[src/rtl/mod_cntr_if.sv]
// Control and status bundle for mod_cntr: step/load controls in, count and flags out.
interface mod_cntr_if #(
  parameter int WIDTH = 4
);
  logic             en;
  logic             up;
  logic             load;
  logic [WIDTH-1:0] load_val;
  logic [WIDTH-1:0] max_val;
  logic             clr_ovf;
  logic [WIDTH-1:0] count;
  logic             tc;
  logic             ovf;

  modport master (
    output en, up, load, load_val, max_val, clr_ovf,
    input  count, tc, ovf
  );

  modport slave (
    input  en, up, load, load_val, max_val, clr_ovf,
    output count, tc, ovf
  );
endinterface

[src/rtl/mod_cntr.sv]
// Registered modulo up/down counter with lower bound 0 and programmable upper bound,
// wrap or saturate at the bounds, terminal-count pulse and sticky overflow flag.
module mod_cntr #(
  parameter int WIDTH    = 4,
  parameter bit SATURATE = 1'b0
) (
  input logic         clk,
  input logic         rst,
  mod_cntr_if.slave   bus
);
  logic [WIDTH-1:0] count_q;
  logic             tc_q;
  logic             ovf_q;

  always_ff @(posedge clk or negedge rst) begin
    if (!rst) begin
      count_q <= '0;
      tc_q    <= 1'b0;
      ovf_q   <= 1'b0;
    end else begin
      tc_q <= 1'b0;
      // A boundary event later in this block overrides the clear.
      if (bus.clr_ovf) ovf_q <= 1'b0;
      if (bus.load) begin
        count_q <= (bus.load_val > bus.max_val) ? bus.max_val : bus.load_val;
      end else if (bus.en) begin
        if (bus.up) begin
          if (count_q >= bus.max_val) begin
            count_q <= SATURATE ? bus.max_val : '0;
            tc_q    <= 1'b1;
            ovf_q   <= 1'b1;
          end else begin
            count_q <= count_q + 1'b1;
          end
        end else begin
          // Above the bound after a max_val change: pull back silently.
          if (count_q > bus.max_val) begin
            count_q <= bus.max_val;
          end else if (count_q == '0) begin
            count_q <= SATURATE ? '0 : bus.max_val;
            tc_q    <= 1'b1;
            ovf_q   <= 1'b1;
          end else begin
            count_q <= count_q - 1'b1;
          end
        end
      end
    end
  end

  assign bus.count = count_q;
  assign bus.tc    = tc_q;
  assign bus.ovf   = ovf_q;
endmodule
[src/flat_wrapper.sv]
// flat-port wrapper written by rule: the top's interface ports become plain ports
module mod_cntr_flat 
#(
  parameter int WIDTH    = 4,
  parameter bit SATURATE = 1'b0
)
  (clk, rst, bus_en, bus_up, bus_load, bus_load_val, bus_max_val, bus_clr_ovf, bus_count, bus_tc, bus_ovf);
  mod_cntr_if #(.WIDTH(WIDTH)) bus_i ();
  input logic clk;
  input logic rst;
  input wire logic [$bits(bus_i.en)-1:0] bus_en;
  input wire logic [$bits(bus_i.up)-1:0] bus_up;
  input wire logic [$bits(bus_i.load)-1:0] bus_load;
  input wire logic [$bits(bus_i.load_val)-1:0] bus_load_val;
  input wire logic [$bits(bus_i.max_val)-1:0] bus_max_val;
  input wire logic [$bits(bus_i.clr_ovf)-1:0] bus_clr_ovf;
  output wire logic [$bits(bus_i.count)-1:0] bus_count;
  output wire logic [$bits(bus_i.tc)-1:0] bus_tc;
  output wire logic [$bits(bus_i.ovf)-1:0] bus_ovf;
  assign bus_i.en = bus_en;
  assign bus_i.up = bus_up;
  assign bus_i.load = bus_load;
  assign bus_i.load_val = bus_load_val;
  assign bus_i.max_val = bus_max_val;
  assign bus_i.clr_ovf = bus_clr_ovf;
  assign bus_count = bus_i.count;
  assign bus_tc = bus_i.tc;
  assign bus_ovf = bus_i.ovf;
  mod_cntr #(.WIDTH(WIDTH), .SATURATE(SATURATE)) u_core (.clk(clk), .rst(rst), .bus(bus_i));
endmodule
[config.mk]
export PLATFORM = ihp-sg13g2
export DESIGN_NAME = mod_cntr_flat
export DESIGN_NICKNAME = d
export VERILOG_FILES = /design/src/rtl/mod_cntr_if.sv /design/src/rtl/mod_cntr.sv /design/src/flat_wrapper.sv
export SDC_FILE = /design/constraint.sdc
export NUM_CORES = 1
export LEC_CHECK = 0
export ABC_AREA = 0
export BUFFER_PORTS_ARGS = -buffer_cell sg13g2_buf_2
export CAP_MARGIN = 25
export CELL_PAD_IN_SITES_DETAIL_PLACEMENT = 1
export CELL_PAD_IN_SITES_GLOBAL_PLACEMENT = 2
export CORE_MARGIN = 20
export CORE_UTILIZATION = 30
export DETAILED_ROUTE_END_ITERATION = 16
export HOLD_SLACK_MARGIN = 0.12
export PLACE_DENSITY = 0.86
export SLEW_MARGIN = 5
export SYNTH_ARGS = -nofsm -noshare
export SYNTH_HDL_FRONTEND = slang
export SYNTH_SLANG_ARGS = --single-unit
[constraint.sdc]
create_clock -name clk -period 1.1 [get_ports clk]
set_input_delay 0.11 -clock clk [delete_from_list [all_inputs] [get_ports clk]]
set_output_delay 0.11 -clock clk [all_outputs]
set_load 0.005 [all_outputs]
After elaboration in Yosys (flattened, before gate mapping). Index checks and enable logic that the tools add are counted.

Add/sub/neg operators: 2. Multipliers: 0. Div/mod/pow operators: 0. Magnitude comparators: 3. Equality and inequality tests: 0. Shift operators: 0. Multiplexer cells: 20. Bitwise operators: 0. Reduce and logical (&&, ||, !) cells: 2.

Operator list (number): 4-bit 2-to-1 mux (7); 1-bit 2-to-1 mux (13); 4-bit > comparator (2); 4-bit by 1-bit adder with 4-bit output (second input constant) (1); 4-bit greater-or-equal comparator (1); 4-bit logical NOT (1); 4-bit by 1-bit subtractor with 4-bit output (second input constant) (1); 2-bit nonzero test (1).

Register bits after elaboration: 6. Bits in latches: 0. Bits in writable memories: 0. Memory bits (read-only): 0. Input bits: 14. Output and inout port bits: 6. Word-level logic and storage cells: 30. Memories kept: 0.

Logic depth before layout (Yosys ltp). Gate-level depths: netlist of the first run.

Word-level depth: 6. Depth in mapped cells: 7. Depth with buffers taken out: 6.

Worst setup path before layout of the first run. Ideal clock, no wire load.

Path type: register to register. Start: register u_core.count_q[3] (netlist: u_core.bus.count[3]). End: register u_core.count_q[3] (netlist: u_core.bus.count[3]). Arrival: 948 ps. Data required time: 980 ps. Setup slack: 32 ps. Cell stages (with the launch flop): 8. Cells stage by stage: dfrbpq_1 -> buf_16 -> nor2b_2 -> a221oi_1 -> a221oi_1 -> a21oi_1 -> a21o_1 -> nand3_1.

Longest elaborated chain between the ends: 6.

RTL lines: start, declared (line mod_cntr.sv:11) `logic [WIDTH-1:0] count_q;`; start signal, assigned (line mod_cntr.sv:25) `count_q <= (bus.load_val > bus.max_val) ? bus.max_val : bus.load_val;`; start signal, assigned (line mod_cntr.sv:29) `count_q <= SATURATE ? bus.max_val : '0;`; start signal, assigned (line mod_cntr.sv:33) `count_q <= count_q + 1'b1;`; 4-bit by 1-bit subtractor with 4-bit output or 4-bit logical NOT (tied branches) (line mod_cntr.sv:44, mod_cntr.sv:39); 4-bit 2-to-1 mux (line mod_cntr.sv:39) `end else if (count_q == '0) begin`; 4-bit 2-to-1 mux (line mod_cntr.sv:37) `if (count_q > bus.max_val) begin`; 4-bit 2-to-1 mux (*) (line mod_cntr.sv:27) `if (bus.up) begin`; 4-bit 2-to-1 mux (*) (line mod_cntr.sv:26) `end else if (bus.en) begin`; 4-bit 2-to-1 mux (*) (line mod_cntr.sv:24) `if (bus.load) begin`.

Mark *: on every way between the ends. The rest lies on a longest branch, timed or not. The select of a mux whose other input is x is not followed. A chain may end at the register's enable or synchronous reset.

Worst setup path in the final report of the first run.
Start: register u_core.count_q[0] (netlist: u_core.bus.count[0]). End: register u_core.count_q[2] (netlist: u_core.bus.count[2]).

Same word-level chain as after synthesis.

==> out/metrics.cfg, run 1 <==
[grt]
grt_pass1_wl_mm = 8.06
grt_max_degree = 9
gr-total-overflow = 0
grt_pass1_vias = 1244
grt_use_total = 0.0570
antenna_found_initial = 0

[floorplanning]
die_w_um = 112
boundaryPins = 20
die_h_um = 112
initial_core_util = 0.319
rows = 18
tapCellCount = 0
die-area_um2 = 12600
core_area_um2 = 4900

[setup_path]
crit_arrival_ns = 1.11
crit_required_ns = 1.11
start_kind = flip-flop
cp_max_fo = 5
endpoint_kind = flip-flop
crit_type = reg2reg

[synth]
yosysTopAreaCell = dfrbpq_1
syn_area_per_cell_um2 = 11.8
ys_warn_count = 1
synth-seq-cells = 6
synth.area.top_cells = dfrbpq_1 (19%), a221oi_1 (9.3%), nand2_1 (7.0%)
synth_top_area_frac = 0.188
syn-num-nets = 146
synthCells = 132
synth.distinct_cells = 29
yosysSeqAreaShare = 0.188
netlist_area_um2 = 1560

[final_layout]
fin_area_um2 = 1980
area_delta_synth_final_pct = 26.6
layout.nets = 189
drive_above_1_share = 0.277
n_antenna_cell = 0

[cts]
cts.sinks = 6
clk_latency_ns = 0.16
cts_tree = done
cts_buffer_depth = 2
hold_buffers = 0
clk_pin_slew_ns = 0.04
cts_buffers = 3
cts_root_buf = buf_4
h-tree-depth = 1

[detailed_routing]
num_vias = 1128
drt_pass1_iterations = 4
drtAntennaViolNets = 0
drt_iter0_drc = 95
metal4_length_um = 123
drc = 0
post_drt_wl_per_cell_um = 29.5
route.metal3.wl_mm = 2.18
wl_metal2_mm = 2.80
viasPerCell = 6.52
postRouteWirelength_mm = 5.10

[sta]
max_freq_ghz = 0.911
tns_ns = 0
fin_crit_ns = 1.10
final-setup-viol-count = 0
finalCritPeriodShare = 0.997
clock_skew_ns = 0.00720
worst_pin_slew_ns = 0.276
slew_headroom = 0.890
worst_hold_slack_ns = 0.150
maxSlewViolCount = 0
rsz0062_at_grt = true
timing.final.hold_violations = 0
drv_fanout = 0

[placement]
hpwl_mm = 4.21
place_area_um2 = 1820
port_buffers = 19
place_congestion = 0.510

[power_and_ir_drop]
p_leak_nw = 171
peakVddDrop_uv = 1060
powerDensity_nw_per_um2 = 485

[flow_run]
maxCapViolations = 0

[worst_hold_path]
hold_path_class = in2reg

[outcome]
outcome = completed

-- per-stage QoR --
stage / instances / total power [mW] / util / worst slack (ns)
floorplan: 132 / 0.607 / - / 0.0319
CTS: 174 / 0.943 / 0.398 / -0.0132
global route: 173 / 1.01 / 0.404 / -0.0839
finish: 173 / 0.959 / 0.404 / 0.00278
global placement: 168 / 0.726 / 0.371 / -0.128
detailed placement: 168 / 0.740 / 0.371 / -0.153
-- worst max-delay path, cell delays in order (launching register included) --
cell and delay, ns:
dfrbpq_2 0.21, nor2b_2 0.09, a221oi_1 0.10, a221oi_1 0.16
buf_2 0.15, a21oi_1 0.07, a221oi_1 0.17
-- power breakdown --
part	switching, mW	internal, mW
sequential	0.0297	0.335
combinational	0.237	0.197
clock	0.0604	0.0995
-- repair_timing --
action,in CTS,in global routing
setup buffers,4,0
pin swaps,13,7
resized for setup,13,8
setup endpoints to repair,4,5
-- registers in the layout (all words and copies together), names as in the netlist --
| signal | flops |
|---|---|
| u_core.bus.tc | 1 |
| u_core.bus.count | 4 |
| u_core.bus.ovf | 1 |
-- kinds of logic (layout without fill, tap and decap cells) --
kind of cell | after synthesis | after routing | synth area share
multiplexers | 2 | 2 | 0.0232
AO/OA/AOI/OAI | 36 | 36 | 0.251
buffers and inverters | 17 | 58 | 0.108
AND/OR/NAND/NOR | 66 | 66 | 0.383
flip-flops | 6 | 6 | 0.188
XOR/XNOR | 5 | 5 | 0.0465
-- Yosys cell counts --
master and n:
nand2_1 15, o21ai_1 12, a21oi_1 10, a221oi_1 10, nand2b_1 10, inv_1 9
nor2_1 9, dfrbpq_1 6, nor3_1 6, nand4_1 5, nand3_1 4, nor2b_1 4
nor4_1 4, buf_2 3, xnor2_1 3, a21o_1 2, a22oi_1 2, and2_1 2
buf_4 2, mux2_1 2, nor2b_2 2, or3_1 2, xor2_1 2, buf_1 1
buf_16 1, inv_4 1, nand2b_2 1, nor3_2 1, or2_1 1
-- path summary, 6_finish.rpt --
path | start | cells past startpoint | slack, ns | end
min in group asynchronous | rst | 1 | 0.18 | u_core.bus.count[2]
min reg2reg | u_core.bus.ovf | 2 | 0.30 | u_core.bus.ovf
max reg2reg | u_core.bus.count[0] | 6 | 0.003 | u_core.bus.count[2]
max | u_core.bus.count[0] | 6 | 0.003 | u_core.bus.count[2]
max in group asynchronous | rst | 1 | 0.89 | u_core.bus.count[1]
min | bus_clr_ovf | 3 | 0.15 | u_core.bus.ovf
-- layout by cell type, fill, tap and decap left out, types with 3 or more instances in the layout --
cell      instances
dfrbpq_2          4
nand3_1           4
nand4_1           5
a21oi_1           7
a221oi_1         10
o21ai_1          12
buf_8             3
buf_4             3
xnor2_1           3
nand2_2           3
nor2_1            8
nand2b_1          9
inv_1             9
nor2b_2           3
nand2_1          12
nor2b_1           3
a21oi_2           3
nor3_1            5
buf_1            20
buf_2            22
nor4_1            3
-- layout make-up --
class,count,area (µm²)
Multi-Input combinational cell,109,1160
Timing Repair Buffer,45,415
Fill cell,398,2920
Sequential cell,6,301
Inverter,10,59.9
Clock buffer,3,43.5
-- routing by layer --
| layer | GRT usage | up-vias | share of wire |
|---|---|---|---|
| Metal1 | - | 561 | - |
| Metal3 | 0.0869 | 22 | 0.43 |
| Metal5 | 0 | - | 0 |
| Metal2 | 0.148 | 545 | 0.55 |
| Metal4 | 0.00117 | 0 | 0.024 |
Power figures use the tool's default switching activity.
==> run 2: changes to the inputs <==
- CORE_MARGIN: 20 -> default
==> run 2 against run 1 <==
- the flow now finishes with violations (negative setup slack)
- critical path depth up 2
- clock power about the same
- cell count increased by 4.6%
- worst hold slack better by 0.0012 ns
- total power decreased by 1.2%
- sequential share of layout area about the same
- routed wire length down 1.9%
- sequential power down 1%
- critical path type unchanged
==> out/metrics.cfg, run 2 (synthesis results as in run 1) <==
[sta]
clock_skew_ns = 0.00416  ; was 0.00720 ns
finalCritPeriodShare = 1.05  ; was 0.997
drv_fanout = 0  ; unchanged
fin_crit_ns = 1.15  ; was 1.10 ns
rsz0062_at_grt = true  ; unchanged
timing.final.hold_violations = 0  ; unchanged
max_freq_ghz = 0.868  ; was 0.911 GHz
maxSlewViolCount = 0  ; unchanged
final-setup-viol-count = 5  ; was 0
worst_pin_slew_ns = 0.236  ; was 0.276 ns
slew_headroom = 0.906  ; was 0.890
setup_ws_ns = -0.0526  ; was 0.00278 ns

[setup_path]
crit_type = reg2reg  ; unchanged
crit_family = compound AO/OA/AOI/OAI gates  ; unchanged
crit_path_cell_trace = buf_2 -> nor2b_2 -> a221oi_1 -> a221oi_1 -> buf_2 -> a21oi_1 -> or3_1 -> nand4_1  ; was nor2b_2 -> a221oi_1 -> a221oi_1 -> buf_2 -> a21oi_1 -> a221oi_1
reg2reg_from = u_core.bus.count[0]  ; unchanged
slowest_stage = dfrbpq_2  ; unchanged
crit_buf_inv = 2  ; was 1
slowest_delay_ns = 0.20  ; was 0.21 ns
cp-startpoint = u_core.bus.count[0]  ; unchanged
cp_max_fo = 5  ; unchanged
start_kind = flip-flop  ; unchanged
endpoint_kind = flip-flop  ; unchanged
crit_required_ns = 1.14  ; was 1.11 ns
crit_arrival_ns = 1.19  ; was 1.11 ns

[cts]
h-tree-depth = 1  ; unchanged
cts_root_buf = buf_4  ; unchanged
cts_tree = done  ; unchanged
cts_buffers = 3  ; unchanged
clk_pin_slew_ns = 0.04  ; about the same
hold_buffers = 0  ; unchanged
clk_latency_ns = 0.16  ; about the same
cts.sinks = 6  ; unchanged
cts_buffer_depth = 2  ; unchanged

[final_layout]
final_common_cell = buf_1  ; was buf_2
drive_above_1_share = 0.243  ; was 0.277
layout_common_cells = buf_1 (27), buf_2 (25), nand2_1 (15)  ; was buf_2 (22), buf_1 (20), o21ai_1 (12), nand2_1 (12), a221oi_1 (10)
area_delta_synth_final_pct = 26.8  ; was 26.6%
fin_area_um2 = 1980  ; about the same
n_antenna_cell = 0  ; unchanged
num-fill-cells = 405  ; was 398
largest_reg_flops = 4  ; unchanged
layout.nets = 197  ; was 189
final_util = 0.407  ; was 0.404
fin_cells = 181  ; was 173

[floorplanning]
tapCellCount = 0  ; unchanged
initial_core_util = 0.321  ; was 0.319
die-area_um2 = 11500  ; was 12600 µm²
die_h_um = 107  ; was 112 µm
rows = 18  ; unchanged
core_area_um2 = 4870  ; was 4900 µm²
die_w_um = 107  ; was 112 µm
boundaryPins = 20  ; unchanged

[placement]
dp.cells = 175  ; was 168
port_buffers = 19  ; unchanged
hpwl_mm = 3.95  ; was 4.21 mm
place_area_um2 = 1860  ; was 1820 µm²
pre_cts_ws_ns = -0.0935  ; was -0.153 ns
place_congestion = 0.491  ; was 0.510

[grt]
grt_use_total = 0.0593  ; was 0.0570
grt_pass1_vias = 1188  ; was 1244
gr-total-overflow = 0  ; unchanged
grt_max_degree = 9  ; unchanged
grt_pass1_wl_mm = 7.62  ; was 8.06 mm
antenna_found_initial = 0  ; unchanged

[flow_run]
maxCapViolations = 0  ; unchanged

[detailed_routing]
drtAntennaViolNets = 0  ; unchanged
drt_pass1_iterations = 4  ; unchanged
post_drt_wl_per_cell_um = 27.6  ; was 29.5 µm
postRouteWirelength_mm = 5.00  ; was 5.10 mm
drc = 0  ; unchanged
viasPerCell = 6.34  ; was 6.52
num_vias = 1148  ; was 1128
drt_iter0_drc = 76  ; was 95

[outcome]
outcome = finished, violations left  ; was completed
violations = negative setup slack

[power_and_ir_drop]
p_leak_nw = 166  ; was 171 nW
peakVddDrop_uv = 2710  ; was 1060 µV
powerDensity_nw_per_um2 = 478  ; was 485 nW/µm²

[worst_hold_path]
hp-start = bus_clr_ovf  ; unchanged
hold_path_class = in2reg  ; unchanged

-- run 2: cell types whose count changed in the layout (fill, tap and decap cells not counted) --
cell     change
buf_8        -3
nor3_2       +1
nand2_2      -3
nor3_1       -1
a21oi_2      -2
buf_4        +1
a21oi_1      +2
buf_2        +3
nor2_1       +1
nor2_2       -1
nand2_1      +3
buf_1        +7
-- run 2: report_power, final --
group	internal, mW	total, mW	switching, mW
combinational	0.187	0.429	0.242
clock	0.0994	0.158	0.0587
sequential	0.335	0.360	0.0251
total	0.621	0.947	0.326
-- run 2: final timing paths --
kind,depth (start not counted),end,slack (ns)
worst min register to register,2,u_core.bus.ovf,0.30
max in group asynchronous,1,u_core.bus.count[3],0.89
worst max register to register,8,u_core.bus.count[0],-0.05
worst min-delay path,3,u_core.bus.ovf,0.15
worst max-delay path,8,u_core.bus.count[0],-0.05
min in group asynchronous,1,u_core.bus.count[2],0.19
-- run 2: layer usage --
layer	vias to the layer above	global-route usage	wire, µm
Metal3	40	0.0935	2220
Metal2	529	0.150	2540
Metal5	-	0	0
Metal1	579	-	-
Metal4	0	0	243
-- run 2: per-stage QoR --
step / power (mW) / setup TNS (ns) / hold WS [ns]
final: 0.947 / -0.163 / 0.152
after global routing: 1.01 / -0.460 / 0.152
after CTS: 0.915 / -0.103 / 0.153
after detailed placement: 0.749 / -0.184 / 0.294
after global placement: 0.737 / -0.0716 / 0.285
after floorplan: 0.607 / 0 / 0.207
-- run 2: final cells by class --
class / count / area (µm²) / share of cell area
Sequential cell: 6 / 301 / 0.152
Multi-Input combinational cell: 109 / 1140 / 0.575
Clock buffer: 3 / 43.5 / 0.0220
Inverter: 10 / 59.9 / 0.0302
Timing Repair Buffer: 53 / 437 / 0.221
-- run 2: repair_timing --
item | 4_1_cts | 5_1_grt
gates resized for setup | 4 | 9
setup buffers | 1 | 2
endpoints found under the setup margin | 5 | 6
pin swaps | 3 | 6
-- run 2: tightest hold or removal path: cells and delay by family --
| family | cells | cell delay [ns] |
|---|---|---|
| and+or+nand+nor | 2 | 0.11 |
| buffers and inverters | 1 | 0.05 |
